[src/rtl/lock_pkg.sv]
// Shared display definitions: digit record, segment constants and hex-to-segment table.
// Segment bit order is {g,f,e,d,c,b,a}, active-low.
package lock_pkg;

  typedef struct packed {
    logic       blank;
    logic [3:0] value;
  } digit_t;

  localparam logic [6:0] SEG_BLANK = 7'h7F;
  localparam logic [6:0] SEG_DASH  = 7'h3F;

  localparam logic [6:0] HEX_SEG [16] = '{
    7'h40, 7'h79, 7'h24, 7'h30, 7'h19, 7'h12, 7'h02, 7'h78,
    7'h00, 7'h10, 7'h08, 7'h03, 7'h46, 7'h21, 7'h06, 7'h0E
  };

  localparam digit_t DIGIT_RESET = '{blank: 1'b1, value: 4'h0};

endpackage

[src/rtl/seg_scan_display_if.sv]
// Command bus into the scanned display: digit writes, password shifts, clear and masking.
// Every strobe (clr, wr_en, shift_en) is a single-cycle command sampled on each rising clk
// edge; there is no ready, the display accepts one command per cycle unconditionally.
interface seg_scan_display_if;
  logic       clr;
  logic       wr_en;
  logic [2:0] wr_addr;
  logic [3:0] wr_data;
  logic       wr_blank;
  logic       shift_en;
  logic [3:0] shift_data;
  logic       mask_dot;

  modport master (
    output clr, wr_en, wr_addr, wr_data, wr_blank, shift_en, shift_data, mask_dot
  );

  modport slave (
    input clr, wr_en, wr_addr, wr_data, wr_blank, shift_en, shift_data, mask_dot
  );
endinterface

[src/rtl/seg_scan_display_hex_decode.sv]
// Combinational digit decoder: blank wins over masking, masking wins over the hex value.
module seg_hex_decode
  import lock_pkg::*;
(
  input  logic [3:0] value,
  input  logic       blank,
  input  logic       mask_dot,
  output logic [6:0] seg
);

  always_comb begin
    seg = HEX_SEG[value];
    if (blank) begin
      seg = SEG_BLANK;
    end else if (mask_dot) begin
      seg = SEG_DASH;
    end
  end

endmodule

[src/rtl/seg_scan_display.sv]
// Registered 8-digit hex buffer time-multiplexed onto a common 7-segment display.
// Optional SEG_SCAN_BLINK_EN adds blink_mask and a slow blink phase for flagged digits.
module seg_scan_display
  import lock_pkg::*;
#(
  parameter int CNT_THRESHOLD = 1000000 - 1,
  parameter int DIGITS        = 8
) (
  input  logic                clk,
  input  logic                rst,
  seg_scan_display_if.slave   bus,
`ifdef SEG_SCAN_BLINK_EN
  input  logic [7:0]          blink_mask,
`endif
  output logic [7:0]          led_en,
  output logic [6:0]          led
);

  localparam int DW = (CNT_THRESHOLD > 0) ? $clog2(CNT_THRESHOLD + 1) : 1;

  logic [DW-1:0] div_q;
  logic          wrap;
  logic [2:0]    idx_q;
  digit_t        buf_q [8];
  digit_t        cur;
  logic [6:0]    seg_raw;
  logic [6:0]    seg_next;

  assign wrap = (div_q == DW'(CNT_THRESHOLD));

  always_ff @(posedge clk or negedge rst) begin
    if (!rst) begin
      div_q <= '0;
      idx_q <= '0;
    end else if (wrap) begin
      div_q <= '0;
      idx_q <= (idx_q == 3'(DIGITS - 1)) ? 3'd0 : idx_q + 3'd1;
    end else begin
      div_q <= div_q + DW'(1);
    end
  end

  // Only lanes below DIGITS are ever updated; higher lanes stay at their reset value.
  always_ff @(posedge clk or negedge rst) begin
    if (!rst) begin
      for (int i = 0; i < 8; i++) buf_q[i] <= DIGIT_RESET;
    end else if (bus.clr) begin
      for (int i = 0; i < 8; i++) buf_q[i] <= DIGIT_RESET;
    end else if (bus.wr_en) begin
      if (int'(bus.wr_addr) < DIGITS) begin
        buf_q[bus.wr_addr] <= '{blank: bus.wr_blank, value: bus.wr_data};
      end
    end else if (bus.shift_en) begin
      for (int i = 1; i < DIGITS; i++) buf_q[i] <= buf_q[i-1];
      buf_q[0] <= '{blank: 1'b0, value: bus.shift_data};
    end
  end

  assign cur = buf_q[idx_q];

  seg_hex_decode u_decode (
    .value    (cur.value),
    .blank    (cur.blank),
    .mask_dot (bus.mask_dot),
    .seg      (seg_raw)
  );

`ifdef SEG_SCAN_BLINK_EN
  logic [7:0] blink_cnt_q;
  logic       blink_off_q;

  // Phase flips once per 256 divider wraps; starts in the visible phase.
  always_ff @(posedge clk or negedge rst) begin
    if (!rst) begin
      blink_cnt_q <= '0;
      blink_off_q <= 1'b0;
    end else if (wrap) begin
      blink_cnt_q <= blink_cnt_q + 8'd1;
      if (blink_cnt_q == 8'hFF) blink_off_q <= ~blink_off_q;
    end
  end

  assign seg_next = (blink_off_q && blink_mask[idx_q]) ? SEG_BLANK : seg_raw;
`else
  assign seg_next = seg_raw;
`endif

  always_ff @(posedge clk or negedge rst) begin
    if (!rst) begin
      led_en <= 8'hFF;
      led    <= SEG_BLANK;
    end else begin
      led_en <= ~(8'b1 << idx_q);
      led    <= seg_next;
    end
  end

endmodule

[src/flat_wrapper.sv]
// flat-port wrapper written by rule: the top's interface ports become plain ports
module seg_scan_display_flat import lock_pkg::*;
#(
  parameter int CNT_THRESHOLD = 1000000 - 1,
  parameter int DIGITS        = 8
)
  (clk, rst, led_en, led, bus_clr, bus_wr_en, bus_wr_addr, bus_wr_data, bus_wr_blank, bus_shift_en, bus_shift_data, bus_mask_dot);
  seg_scan_display_if bus_i ();
  input  logic clk;
  input  logic rst;
  output logic [7:0] led_en;
  output logic [6:0] led;
  input wire logic [$bits(bus_i.clr)-1:0] bus_clr;
  input wire logic [$bits(bus_i.wr_en)-1:0] bus_wr_en;
  input wire logic [$bits(bus_i.wr_addr)-1:0] bus_wr_addr;
  input wire logic [$bits(bus_i.wr_data)-1:0] bus_wr_data;
  input wire logic [$bits(bus_i.wr_blank)-1:0] bus_wr_blank;
  input wire logic [$bits(bus_i.shift_en)-1:0] bus_shift_en;
  input wire logic [$bits(bus_i.shift_data)-1:0] bus_shift_data;
  input wire logic [$bits(bus_i.mask_dot)-1:0] bus_mask_dot;
  assign bus_i.clr = bus_clr;
  assign bus_i.wr_en = bus_wr_en;
  assign bus_i.wr_addr = bus_wr_addr;
  assign bus_i.wr_data = bus_wr_data;
  assign bus_i.wr_blank = bus_wr_blank;
  assign bus_i.shift_en = bus_shift_en;
  assign bus_i.shift_data = bus_shift_data;
  assign bus_i.mask_dot = bus_mask_dot;
  seg_scan_display #(.CNT_THRESHOLD(CNT_THRESHOLD), .DIGITS(DIGITS)) u_core (.clk(clk), .rst(rst), .bus(bus_i), .led_en(led_en), .led(led));
endmodule
[config.mk]
export PLATFORM = asap7
export DESIGN_NAME = seg_scan_display_flat
export DESIGN_NICKNAME = d
export VERILOG_FILES = /design/src/rtl/lock_pkg.sv /design/src/rtl/seg_scan_display_if.sv /design/src/rtl/seg_scan_display_hex_decode.sv /design/src/rtl/seg_scan_display.sv /design/src/flat_wrapper.sv
export SDC_FILE = /design/constraint.sdc
export NUM_CORES = 1
export LEC_CHECK = 0
export ABC_CLOCK_PERIOD_IN_PS = 320
export BUFFER_PORTS_ARGS = -buffer_cell BUFx4_ASAP7_75t_R
export CAP_MARGIN = 20
export CORE_MARGIN = 1
export CORE_UTILIZATION = 55
export CORNER = BC
export DETAILED_ROUTE_END_ITERATION = 6
export PLACE_DENSITY_LB_ADDON = 0.15
export SETUP_SLACK_MARGIN = 10.0
export SKIP_CTS_REPAIR_TIMING = 1
export SYNTH_ARGS = -nofsm -noshare
export SYNTH_HDL_FRONTEND = slang
export SYNTH_HIERARCHICAL = 1
export SYNTH_MINIMUM_KEEP_SIZE = 0
export SYNTH_SLANG_ARGS = --single-unit
[constraint.sdc]
# times in ps, capacitances in fF
create_clock -name clk -period 320 [get_ports clk]
set_input_delay 32 -clock clk [delete_from_list [all_inputs] [get_ports clk]]
set_output_delay 32 -clock clk [all_outputs]
set_load 1 [all_outputs]
==> key figures, run 1 <==
Timing
  – Skew final: 3.74 ps
  – RSZ-0062 raised after global routing: false
  – FMAX: ~3800 MHz
  – Setup tns final: 0 ps
  – Worst-Margin Slew: between 150 and 200 ps
  – Final hold vios: 0
  – Max-slew violation count: 0
  – Worst hold slack: 6.28 ps
  – Final worst path period share: 82.5%
  – # setup viols final: 0
  – Minimum clock period: ~260 ps
  – Rel. slew slack: roughly half

Setup path
  – Reg2Reg Setup Slack: roughly 56 ps
  – Startpoint type of the worst setup path: flop
  – Crit path DAT: between 300 and 400 ps
  – Reg2reg end: u_core/led[3]
  – Worst Path Required: roughly 360 ps
  – Critical path class: flop to flop
  – Critical Path End Type: flop
  – Worst R2R Path Depth: 8
  – Crit path max fanout: 47
  – Worst R2R Start: u_core/idx_q[0]

Finish
  – Final instance area: between 70 and 80 µm²
  – Filler instances: 658
  – Layout cell share with drive strength beyond 1: around a quarter
  – Final #Nets: between 600 and 700
  – N_diodes: 0
  – Layout area overhead: 12.8%

Floorplan
  – Initial Util: between 50% and 60%
  – Die extent in y: between 10 and 15 µm
  – DIE AREA: 175 µm²
  – Site row count: 41
  – Chip Width: 13.2 µm
  – Core area: between 100 and 150 µm²
  – IO Count: 33

Power and ir drop
  – Pwr per Cell Area: 8760 mW/mm²
  – Pleak: slightly above 40 nW
  – IR drop worst, VDD: 4.51 mV
  – Total Power: 0.683 mW

Synthesis
  – Main flop type after synthesis: DFFASRHQNx1
  – Yosys cell types: 41
  – Async set-reset flop share out of synthesis: 100%
  – Post-Syn Area: approximately 69 µm²
  – Post-synthesis sequential area ratio: between 40% and 50%
  – Syn Inst Count: ~500
  – Synth Warn #: 34
  – Number of synthesized register bits: between 70 and 80
  – Syn Area/Cell: ~0.14 µm²

Routing
  – Routed WL: about 1.4 mm
  – DRC errors left: 0
  – First drt pass iteration count: 4
  – Vias: between 4,000 and 5,000
  – Remaining antenna violation count: 0
  – Wire per inst: slightly above 2 µm
  – Vias per cell: 7.35
  – Initial DRC Count: roughly 150

Run status
  – Status: finished, final reports clean

GRT
  – Global-route wire length before repair: 2.21 mm
  – GR peak layer: M2
  – Largest net degree at the start of global routing: slightly below 80
  – M3 Usage GRT: between 10% and 20%
  – Vias in the first global route: around 4,400
  – Total GRT Usage: about 9.8%
  – M4 Track Usage GR: about 3%
  – Global-route M2 utilization: between 20% and 30%
  – GRT overflow: 0

Placed design
  – Hpwl dp: 1.01 mm
  – IO buf count: 32
  – Placer congestion estimate: roughly 0.56
  – Area after DPL: between 70 and 80 µm²

Clock tree
  – Clock Path Buffers: 2
  – Clock sink count: 78
  – Clock root cell: BUFx4
  – CTS Buf Count: 9
  – Clk slew on worst S/H paths: 20 ps
  – Worst-skew pair later-pin latency: roughly 50 ps
  – CTS H-tree lvls: 3
  – CTS tree: built

Min path
  – Hold path start: bus_clr
  – Worst Hold Depth: 2
  – Worst Hold Endpoint: u_core/buf_q[39]
  – Hold WC Path Type: primary input to flop

Flow run
  – Max_cap viols: 0
## through the flow
stage               instances  setup slack, ps  utilization (%)
floorplan                 572             89.4                -
global placement          662             75.5             61.7
detailed placement        662             69.7             61.7
CTS                       678             67.8             63.0
global route              678             56.2             63.0
finish                    678             56.0             63.0
## state kept, by name (all words and copies together) (netlist names)
name and count:
u_core/led 7, u_core/div_q 20, u_core/idx_q 3, u_core/buf_q 40, u_core/led_en 8
## layout make-up
type	count	area [µm²]	area share, %
multi-input cells	316	34.2	43.9
flip-flops and latches	78	29.6	37.9
repair buffers	34	3.50	4.49
tie cells	78	3.41	4.38
inverters	74	3.28	4.21
well taps	82	2.39	3.07
clock buffers	9	0.919	1.18
clock inverters	7	0.685	0.879
## metal layers
layer / vias to the layer above / wire length (µm)
M1: 1855 / -
M2: 2786 / 520
M3: 319 / 708
M4: 21 / 135
M5: 0 / 18
M6: 0 / 0
M7: - / 0
## cell families (layout without fill, tap and decap cells)
| family | Yosys count | count (layout) | share of synthesized area [%] |
|---|---|---|---|
| AO/OA/AOI/OAI | 148 | 148 | 25.3 |
| XOR/XNOR | 13 | 13 | 3.06 |
| adder cells (fa/ha/maj) | 1 | 1 | 0.190 |
| buffers and inverters | 100 | 124 | 7.68 |
| flip-flops | 78 | 78 | 42.8 |
| other | 1 | 78 | 0.0633 |
| AND/OR/NAND/NOR | 154 | 154 | 20.9 |
## cells in the final DEF (no fill, tap or decap), types with 7 or more instances in the layout
master        n
BUFx4        41
AO21x1       26
XNOR2x2       7
OR4x1         8
INVx1        72
OA21x2       35
OA22x2        8
AO32x1       20
DFFASRHQNx1  78
AOI21x1      10
AO31x2        8
NAND2x1      30
OA211x2      18
OR3x1        45
AND3x1       21
TIEHIx1      78
NOR2x1       13
OAI21x1      14
AND2x2        9
## report_power, final
group | switching [mW] | leakage, nW | internal (mW)
logic | 0.0872 | 30.7 | 0.0642
clock network | 0.152 | 1.22 | 0.0841
registers | 0.0161 | 8.75 | 0.280
total | 0.255 | 40.7 | 0.428
## worst max-delay path, cell delays in order (launching register included)
cell         delay [ps]
DFFASRHQNx1          44
BUFx6f               23
NAND2x1              21
OA211x2              22
OA21x2               16
AO21x1               37
INVx1                27
AND2x4               22
OA33x2               28
## Yosys cell counts (9+ instances only)
cell type | number | area share [%]
OAI21x1 | 14 | 2.4
DFFASRHQNx1 | 78 | 43
AO21x1 | 26 | 3.3
INVx1 | 72 | 4.6
OR3x1 | 45 | 5.7
NAND2x1 | 30 | 3.8
BUFx2 | 23 | 2.4
AND3x1 | 21 | 2.7
OA21x2 | 35 | 5.2
NOR2x1 | 13 | 1.6
AND2x2 | 9 | 1.1
AO32x1 | 20 | 3.4
OA211x2 | 18 | 3.0
AOI21x1 | 10 | 1.7
## worst max-delay path by stage
stage | start | to | depth (start not counted)
after floorplan | u_core/idx_q[1] | u_core/led[0] | 9
after global placement | bus_wr_en | u_core/buf_q[6] | 5
after detailed placement | u_core/idx_q[1] | u_core/led[2] | 7
after CTS | u_core/idx_q[1] | u_core/led[2] | 7
after global routing | u_core/idx_q[0] | u_core/led[2] | 8
final | u_core/idx_q[0] | u_core/led[3] | 8
Note: power is estimated with default switching activity, not from simulation.
==> inputs of run 2 (changes only) <==
--- a/config.mk
+++ b/config.mk
@@ -5,7 +5,8 @@
 export SDC_FILE = /design/constraint.sdc
 export NUM_CORES = 1
 export LEC_CHECK = 0
-export ABC_CLOCK_PERIOD_IN_PS = 320
+export ABC_AREA = 1
+export ABC_CLOCK_PERIOD_IN_PS = 275
 export BUFFER_PORTS_ARGS = -buffer_cell BUFx4_ASAP7_75t_R
 export CAP_MARGIN = 20
 export CORE_MARGIN = 1
==> constraint.sdc (replaced) <==
# times in ps, capacitances in fF
create_clock -name clk -period 275 [get_ports clk]
set_input_delay 27.5 -clock clk [delete_from_list [all_inputs] [get_ports clk]]
set_output_delay 27.5 -clock clk [all_outputs]
set_load 1 [all_outputs]
==> key figures, run 2 <==
Run status
  – Status: finished, final reports clean

Setup path
  – Crit path max fanout: 11 (-77%)
  – Critical Path End Type: flop
  – Critical path class: flop to flop
  – Worst path max stage delay: 57 ps (+12 ps)
  – CP max-delay cell: DFFASRHQNx1
  – Critical Path Most Common Cell: OAI21x1
  – WP buf/inv: 0 (-2)
  – Startpoint type of the worst setup path: flop
  – Worst R2R Path Depth: 8 (unchanged)
  – Delay-heaviest family, CP: simple AND/OR/NAND/NOR gates
  – Critical Path, Cell by Cell: NOR2x1 > AO22x1 > OAI21x1 > NAND2x1 > NOR2x1 > NAND2x1 > OAI21x1 > OAI21x1
  – Crit. path cell count: 8 (unchanged)
  – Crit path DAT: 281 ps (-27 ps)
  – Worst setup path start: u_core/idx_q[0]
  – Worst Path Required: 310 ps (-55 ps)
  – Worst R2R Start: u_core/idx_q[0]

Placed design
  – IO buf count: 32 (unchanged)
  – Placer congestion estimate: 0.570 (+2.3%)
  – Pre-CTS setup slack: 33.9 ps (-35.9 ps)
  – Dpl cells: 713 (+7.7%)
  – Hpwl dp: 1.01 mm (about the same)

Timing
  – Final hold vios: 0 (unchanged)
  – Minimum clock period: 246 ps (-17.7 ps)
  – Skew final: 3.05 ps (-0.687 ps)
  – RSZ-0062 raised after global routing: false
  – FMAX: 4060 MHz (+7.2%)
  – Final setup margin: 28.7 ps (-27.3 ps)
  – Worst-Margin Slew: 133 ps (-30.9 ps)
  – Rel. slew slack: 58.5% (+9.7 points)
  – Max-slew violation count: 0 (unchanged)
  – Setup tns final: 0 ps (unchanged)
  – Final worst path period share: 89.6% (+7.1 points)
  – # setup viols final: 0 (unchanged)

Clock tree
  – CTS tree: built
  – CTS H-tree lvls: 3 (unchanged)
  – CTS Buf Count: 9 (unchanged)
  – Clock root cell: BUFx4
  – Worst-skew pair later-pin latency: 48 ps (about the same)
  – Clk slew on worst S/H paths: 19 ps (-2 ps)
  – Clock sink count: 78 (unchanged)
  – Clock Path Buffers: 2 (unchanged)

Finish
  – Post-layout util: 64.0% (+0.99 points)
  – Largest reg by FF count: u_core/buf_q
  – Layout cell share with drive strength beyond 1: 18.9% (-7.4 points)
  – Most common cell after layout, fill and taps aside: INVx1
  – Final #Nets: 663 (+8.9%)
  – Layout area overhead: 12.7%
  – N_diodes: 0 (unchanged)
  – Largest register FFs: 40 (unchanged)
  – Most frequent cells in the layout: 81 x INVx1, 80 x NAND2x1, 78 x DFFASRHQNx1, 78 x TIEHIx1, 60 x OAI21x1
  – Regs by FF count: u_core/buf_q x40, u_core/div_q x20, u_core/led_en x8
  – Final non-filler cell total: 734 (+8.3%)
  – Filler instances: 734 (+12%)

Synthesis
  – Post-synthesis sequential area ratio: 39.7% (-3.1 points)
  – Share of the synthesized area in the top cell type: 39.7% (-3.1 points)
  – Post-Syn Area: 74.4 µm² (+7.7%)
  – Count leader, synth: INVx1
  – Number of synthesized register bits: 78 (unchanged)
  – Syn Inst Count: 536 (+8.3%)
  – Async set-reset flop share out of synthesis: 100% (unchanged)
  – Synth cell count leaders: 81 x INVx1, 80 x NAND2x1, 78 x DFFASRHQNx1, 60 x OAI21x1, 44 x NOR2x1
  – Syn Area/Cell: 0.139 µm² (-0.54%)
  – Area leader, netlist: DFFASRHQNx1
  – Main flop type after synthesis: DFFASRHQNx1
  – Synth area leaders: DFFASRHQNx1 40%, NAND2x1 9.4%, OAI21x1 9.4%
  – Synth Warn #: 34 (unchanged)
  – Yosys cell types: 34 (-17%)

Min path
  – Worst Hold Depth: 4 (+2)
  – Hold WC Path Type: primary input to flop
  – Hold path start: bus_mask_dot

Routing
  – Vias per cell: 6.71 (-8.7%)
  – DRC errors left: 0 (unchanged)
  – WL M3: 616 µm (-13%)
  – Remaining antenna violation count: 0 (unchanged)
  – First drt pass iteration count: 3 (-1)
  – Wl on M2: 541 µm (+4.0%)
  – Initial DRC Count: 60 (-59%)
  – Wire per inst: 1.80 µm (-12%)
  – WL M4: 136 µm (+0.74%)
  – Highest metal used: M5
  – Routed WL: 1.32 mm (-4.3%)
  – Vias: 4,922 (-1.2%)

GRT
  – Largest net degree at the start of global routing: 59 (-25%)
  – Global-route wire length before repair: 2.17 mm (-1.9%)
  – GRT overflow: 0 (unchanged)
  – Vias in the first global route: 4,317 (-0.96%)
  – Total GRT Usage: 9.27% (-0.56 points)

Floorplan
  – DIE AREA: 186 µm² (+6.5%)
  – IO Count: 33 (unchanged)
  – Site row count: 42 (+2.4%)
  – Chip Width: 13.6 µm (+3.2%)
  – Initial Util: 56.8% (+0.95 points)
  – Core area: 131 µm² (+5.9%)
  – Die extent in y: 13.6 µm (+3.2%)

Flow run
  – Max_cap viols: 0 (unchanged)

Power and ir drop
  – Pleak: 43.1 nW (+5.9%)
  – Total Power: 0.774 mW (+13%)
  – IR drop worst, VDD: 3.99 mV (-11%)
  – Pwr per Cell Area: 9220 mW/mm² (+5.3%)
## run 2: cell types whose count changed in the layout (fill, tap and decap cells not counted), moves of 28 or more
cell	change
OA21x2	-28
NOR2x1	+31
NAND2x1	+50
OAI21x1	+46
AOI22x1	+28
OR3x1	-45
## run 2: per-stage QoR
step,hold slack (ps),area (µm²)
after detailed placement,40.7,81.7
after CTS,-3.72,83.5
final,4.51,83.9
after floorplan,1.71,77.8
after global routing,2.48,83.9
after global placement,40.4,81.7
## run 2: path summary, 6_finish.rpt
path / endpoint / slack [ps]
setup / recovery: u_core/led[3] / 29
hold reg to reg: u_core/div_q[0] / 39
max in group asynchronous: u_core/buf_q[32] / 193
min in group asynchronous: u_core/div_q[3] / 11
setup reg to reg: u_core/led[3] / 29
hold / removal: u_core/led[6] / 5
## run 2: cell families after synthesis
family | count (synthesis) | share of synthesized area, %
compound gates | 155 | 25.3
xor+xnor | 14 | 3.04
buf+inv | 118 | 9.19
flops | 78 | 39.7
other cells | 1 | 0.0588
simple gates | 170 | 22.7
## run 2: layout make-up
| class | count | area (µm²) | area share [%] |
|---|---|---|---|
| tie | 78 | 3.41 | 4.07 |
| clock inverter | 2 | 0.160 | 0.191 |
| multi-input combinational | 339 | 38.0 | 45.3 |
| timing repair buffer | 44 | 4.24 | 5.06 |
| inverter | 95 | 4.43 | 5.29 |
| clock buffer | 14 | 1.60 | 1.91 |
| sequential | 78 | 29.6 | 35.3 |
| tap | 84 | 2.45 | 2.92 |
## run 2: worst register-to-register path, stage delays in order (launching register included)
cell and delay (ps):
DFFASRHQNx1 57, NOR2x1 32, AO22x1 30, OAI21x1 9
NAND2x1 36, NOR2x1 30, NAND2x1 19, OAI21x1 11
OAI21x1 9
## run 2: report_power, final
group          total (mW)  internal [mW]  switching, mW  leakage [nW]
sequential          0.314          0.307        0.00705          8.57
combinational       0.164         0.0527          0.111          33.1
clock               0.295          0.145          0.151          1.39
total               0.774          0.505          0.269          43.1
## run 2: layer usage
layer,vias up,track usage [%]
M1,1865,-
M7,-,0
M3,279,16.9
M4,23,2.14
M5,0,2.79
M6,0,0
M2,2755,23.9
==> inputs of run 3 (changes only) <==
--- a/config.mk
+++ b/config.mk
@@ -9,6 +9,7 @@
 export ABC_CLOCK_PERIOD_IN_PS = 275
 export BUFFER_PORTS_ARGS = -buffer_cell BUFx4_ASAP7_75t_R
 export CAP_MARGIN = 20
+export CORE_ASPECT_RATIO = 1.4
 export CORE_MARGIN = 1
 export CORE_UTILIZATION = 55
 export CORNER = BC
==> key figures, run 3 (synthesized netlist as in run 2, its figures left out) <==
Run status
  – Status: finished, final reports clean

Timing
  – Max-slew violation count: 0 (unchanged)
  – Minimum clock period: 252 ps (+6.03 ps)
  – Rel. slew slack: 46.6% (-12 points)
  – Worst hold slack: 1.40 ps (-3.11 ps)
  – Setup tns final: 0 ps (unchanged)
  – Final setup margin: 22.7 ps (-6.03 ps)
  – FMAX: 3960 MHz (-2.4%)
  – Worst-Margin Slew: 171 ps (+38.1 ps)
  – Skew final: 3.96 ps (+0.910 ps)
  – # setup viols final: 0 (unchanged)
  – Final hold vios: 0 (unchanged)
  – RSZ-0062 raised after global routing: false
  – Final worst path period share: 91.7% (+2.2 points)

Setup path
  – Worst Path Required: 308 ps (-2 ps)
  – Worst R2R Start: u_core/idx_q[0]
  – Startpoint type of the worst setup path: flop
  – Crit path DAT: 285 ps (+4 ps)
  – Worst setup path start: u_core/idx_q[0]
  – Critical path class: flop to flop
  – Crit path max fanout: 14 (+3)
  – Critical Path End Type: flop

Power and ir drop
  – IR drop worst, VDD: 3.08 mV (-23%)
  – Total Power: 0.812 mW (+5.0%)
  – Pwr per Cell Area: 9610 mW/mm² (+4.1%)
  – Pleak: 43.3 nW (+0.54%)

Floorplan
  – IO Count: 33 (unchanged)
  – Site row count: 50 (+19%)
  – Die extent in y: 15.8 µm (+16%)
  – Core area: 132 µm² (+0.69%)
  – DIE AREA: 187 µm² (+0.35%)
  – Initial Util: 56.4% (-0.39 points)
  – Chip Width: 11.8 µm (-13%)

Clock tree
  – CTS tree: built
  – Clock sink count: 78 (unchanged)
  – CTS Buf Count: 9 (unchanged)
  – CTS H-tree lvls: 3 (unchanged)
  – Worst-skew pair later-pin latency: 48 ps (about the same)
  – Clock root cell: BUFx4
  – Clock Path Buffers: 2 (unchanged)
  – Clk slew on worst S/H paths: 18 ps (about the same)

Placed design
  – Hpwl dp: 1.04 mm (+2.8%)
  – Pre-CTS setup slack: 28.2 ps (-5.66 ps)
  – IO buf count: 32 (unchanged)
  – Dpl cells: 728 (+2.1%)
  – Area after DPL: 82.1 µm² (+0.46%)
  – Placer congestion estimate: 0.527 (-7.5%)

Routing
  – Routed WL: 1.31 mm (-1.4%)
  – Wl on M2: 447 µm (-17%)
  – Remaining antenna violation count: 0 (unchanged)
  – WL M3: 755 µm (+23%)
  – Wire per inst: 1.74 µm (-3.2%)
  – Vias: 4,751 (-3.5%)
  – DRC errors left: 0 (unchanged)
  – First drt pass iteration count: 2 (-1)
  – Vias per cell: 6.35 (-5.3%)
  – WL M4: 71 µm (-48%)
  – Initial DRC Count: 73 (+22%)

GRT
  – GRT overflow: 0 (unchanged)
  – Largest net degree at the start of global routing: 66 (+12%)
  – Global-route wire length before repair: 2.17 mm (+0.14%)
  – Total GRT Usage: 9.14% (-0.13 points)
  – Vias in the first global route: 4,512 (+4.5%)

Finish
  – Regs by FF count: u_core/buf_q x40, u_core/div_q x20, u_core/led_en x8
  – Final instance area: 84.5 µm² (+0.78%)
  – Post-layout util: 64.1% (about the same)
  – Layout area overhead: 13.5%
  – Most common cell after layout, fill and taps aside: INVx1
  – N_diodes: 0 (unchanged)
  – Most frequent cells in the layout: 81 x INVx1, 80 x NAND2x1, 78 x DFFASRHQNx1, 78 x TIEHIx1, 60 x OAI21x1
  – Final #Nets: 661 (-0.30%)
  – Largest register FFs: 40 (unchanged)
  – Final non-filler cell total: 748 (+1.9%)
  – Largest reg by FF count: u_core/buf_q
  – Layout cell share with drive strength beyond 1: 18.7% (-0.25 points)
  – Filler instances: 725 (-1.2%)

Min path
  – Hold WC Path Type: primary input to async pin

Flow run
  – Max_cap viols: 0 (unchanged)
==> run 3: per-layer routing <==
metal  track usage (%)  part of all wire, %  vias to the layer above
M1                   -                    -                     1861
M2                18.7                   34                     2682
M3                20.9                   58                      179
M4                1.75                  5.4                       29
M5                2.60                  2.4                        0
M6                   0                    0                        0
M7                   0                    0                        -
==> run 3: cell type report <==
type	instances	area, µm²	area share [%]
Multi-Input combinational cell	339	38.0	45.0
Sequential cell	78	29.6	35.0
Inverter	95	4.43	5.24
Timing Repair Buffer	42	4.08	4.83
Tie cell	78	3.41	4.04
Tap cell	100	2.92	3.45
Clock buffer	15	2.04	2.42
Clock inverter	1	0.0729	0.0863
==> run 3: final timing paths <==
| check | to | slack [ps] | cells past startpoint |
|---|---|---|---|
| max | u_core/led[3] | 23 | 8 |
| max in group asynchronous | u_core/div_q[8] | 179 | 2 |
| max reg2reg | u_core/led[3] | 23 | 8 |
| min reg2reg | u_core/div_q[0] | 40 | 0 |
| min in group clk | u_core/led[6] | 6 | 4 |
| min | u_core/div_q[2] | 1 | 1 |
==> run 3: power by group <==
part	switching (mW)	internal (mW)
Sequential	0.00700	0.307
Combinational	0.110	0.0524
Clock	0.145	0.190
Total	0.262	0.550
==> run 3: worst max-delay path, stage by stage, from the launching register on <==
cell and delay [ps]:
DFFASRHQNx1 57, NOR2x1 40, AO22x1 30, OAI21x1 9, NAND2x1 35, NOR2x1 25
NAND2x1 18, OAI21x1 11, OAI21x1 9
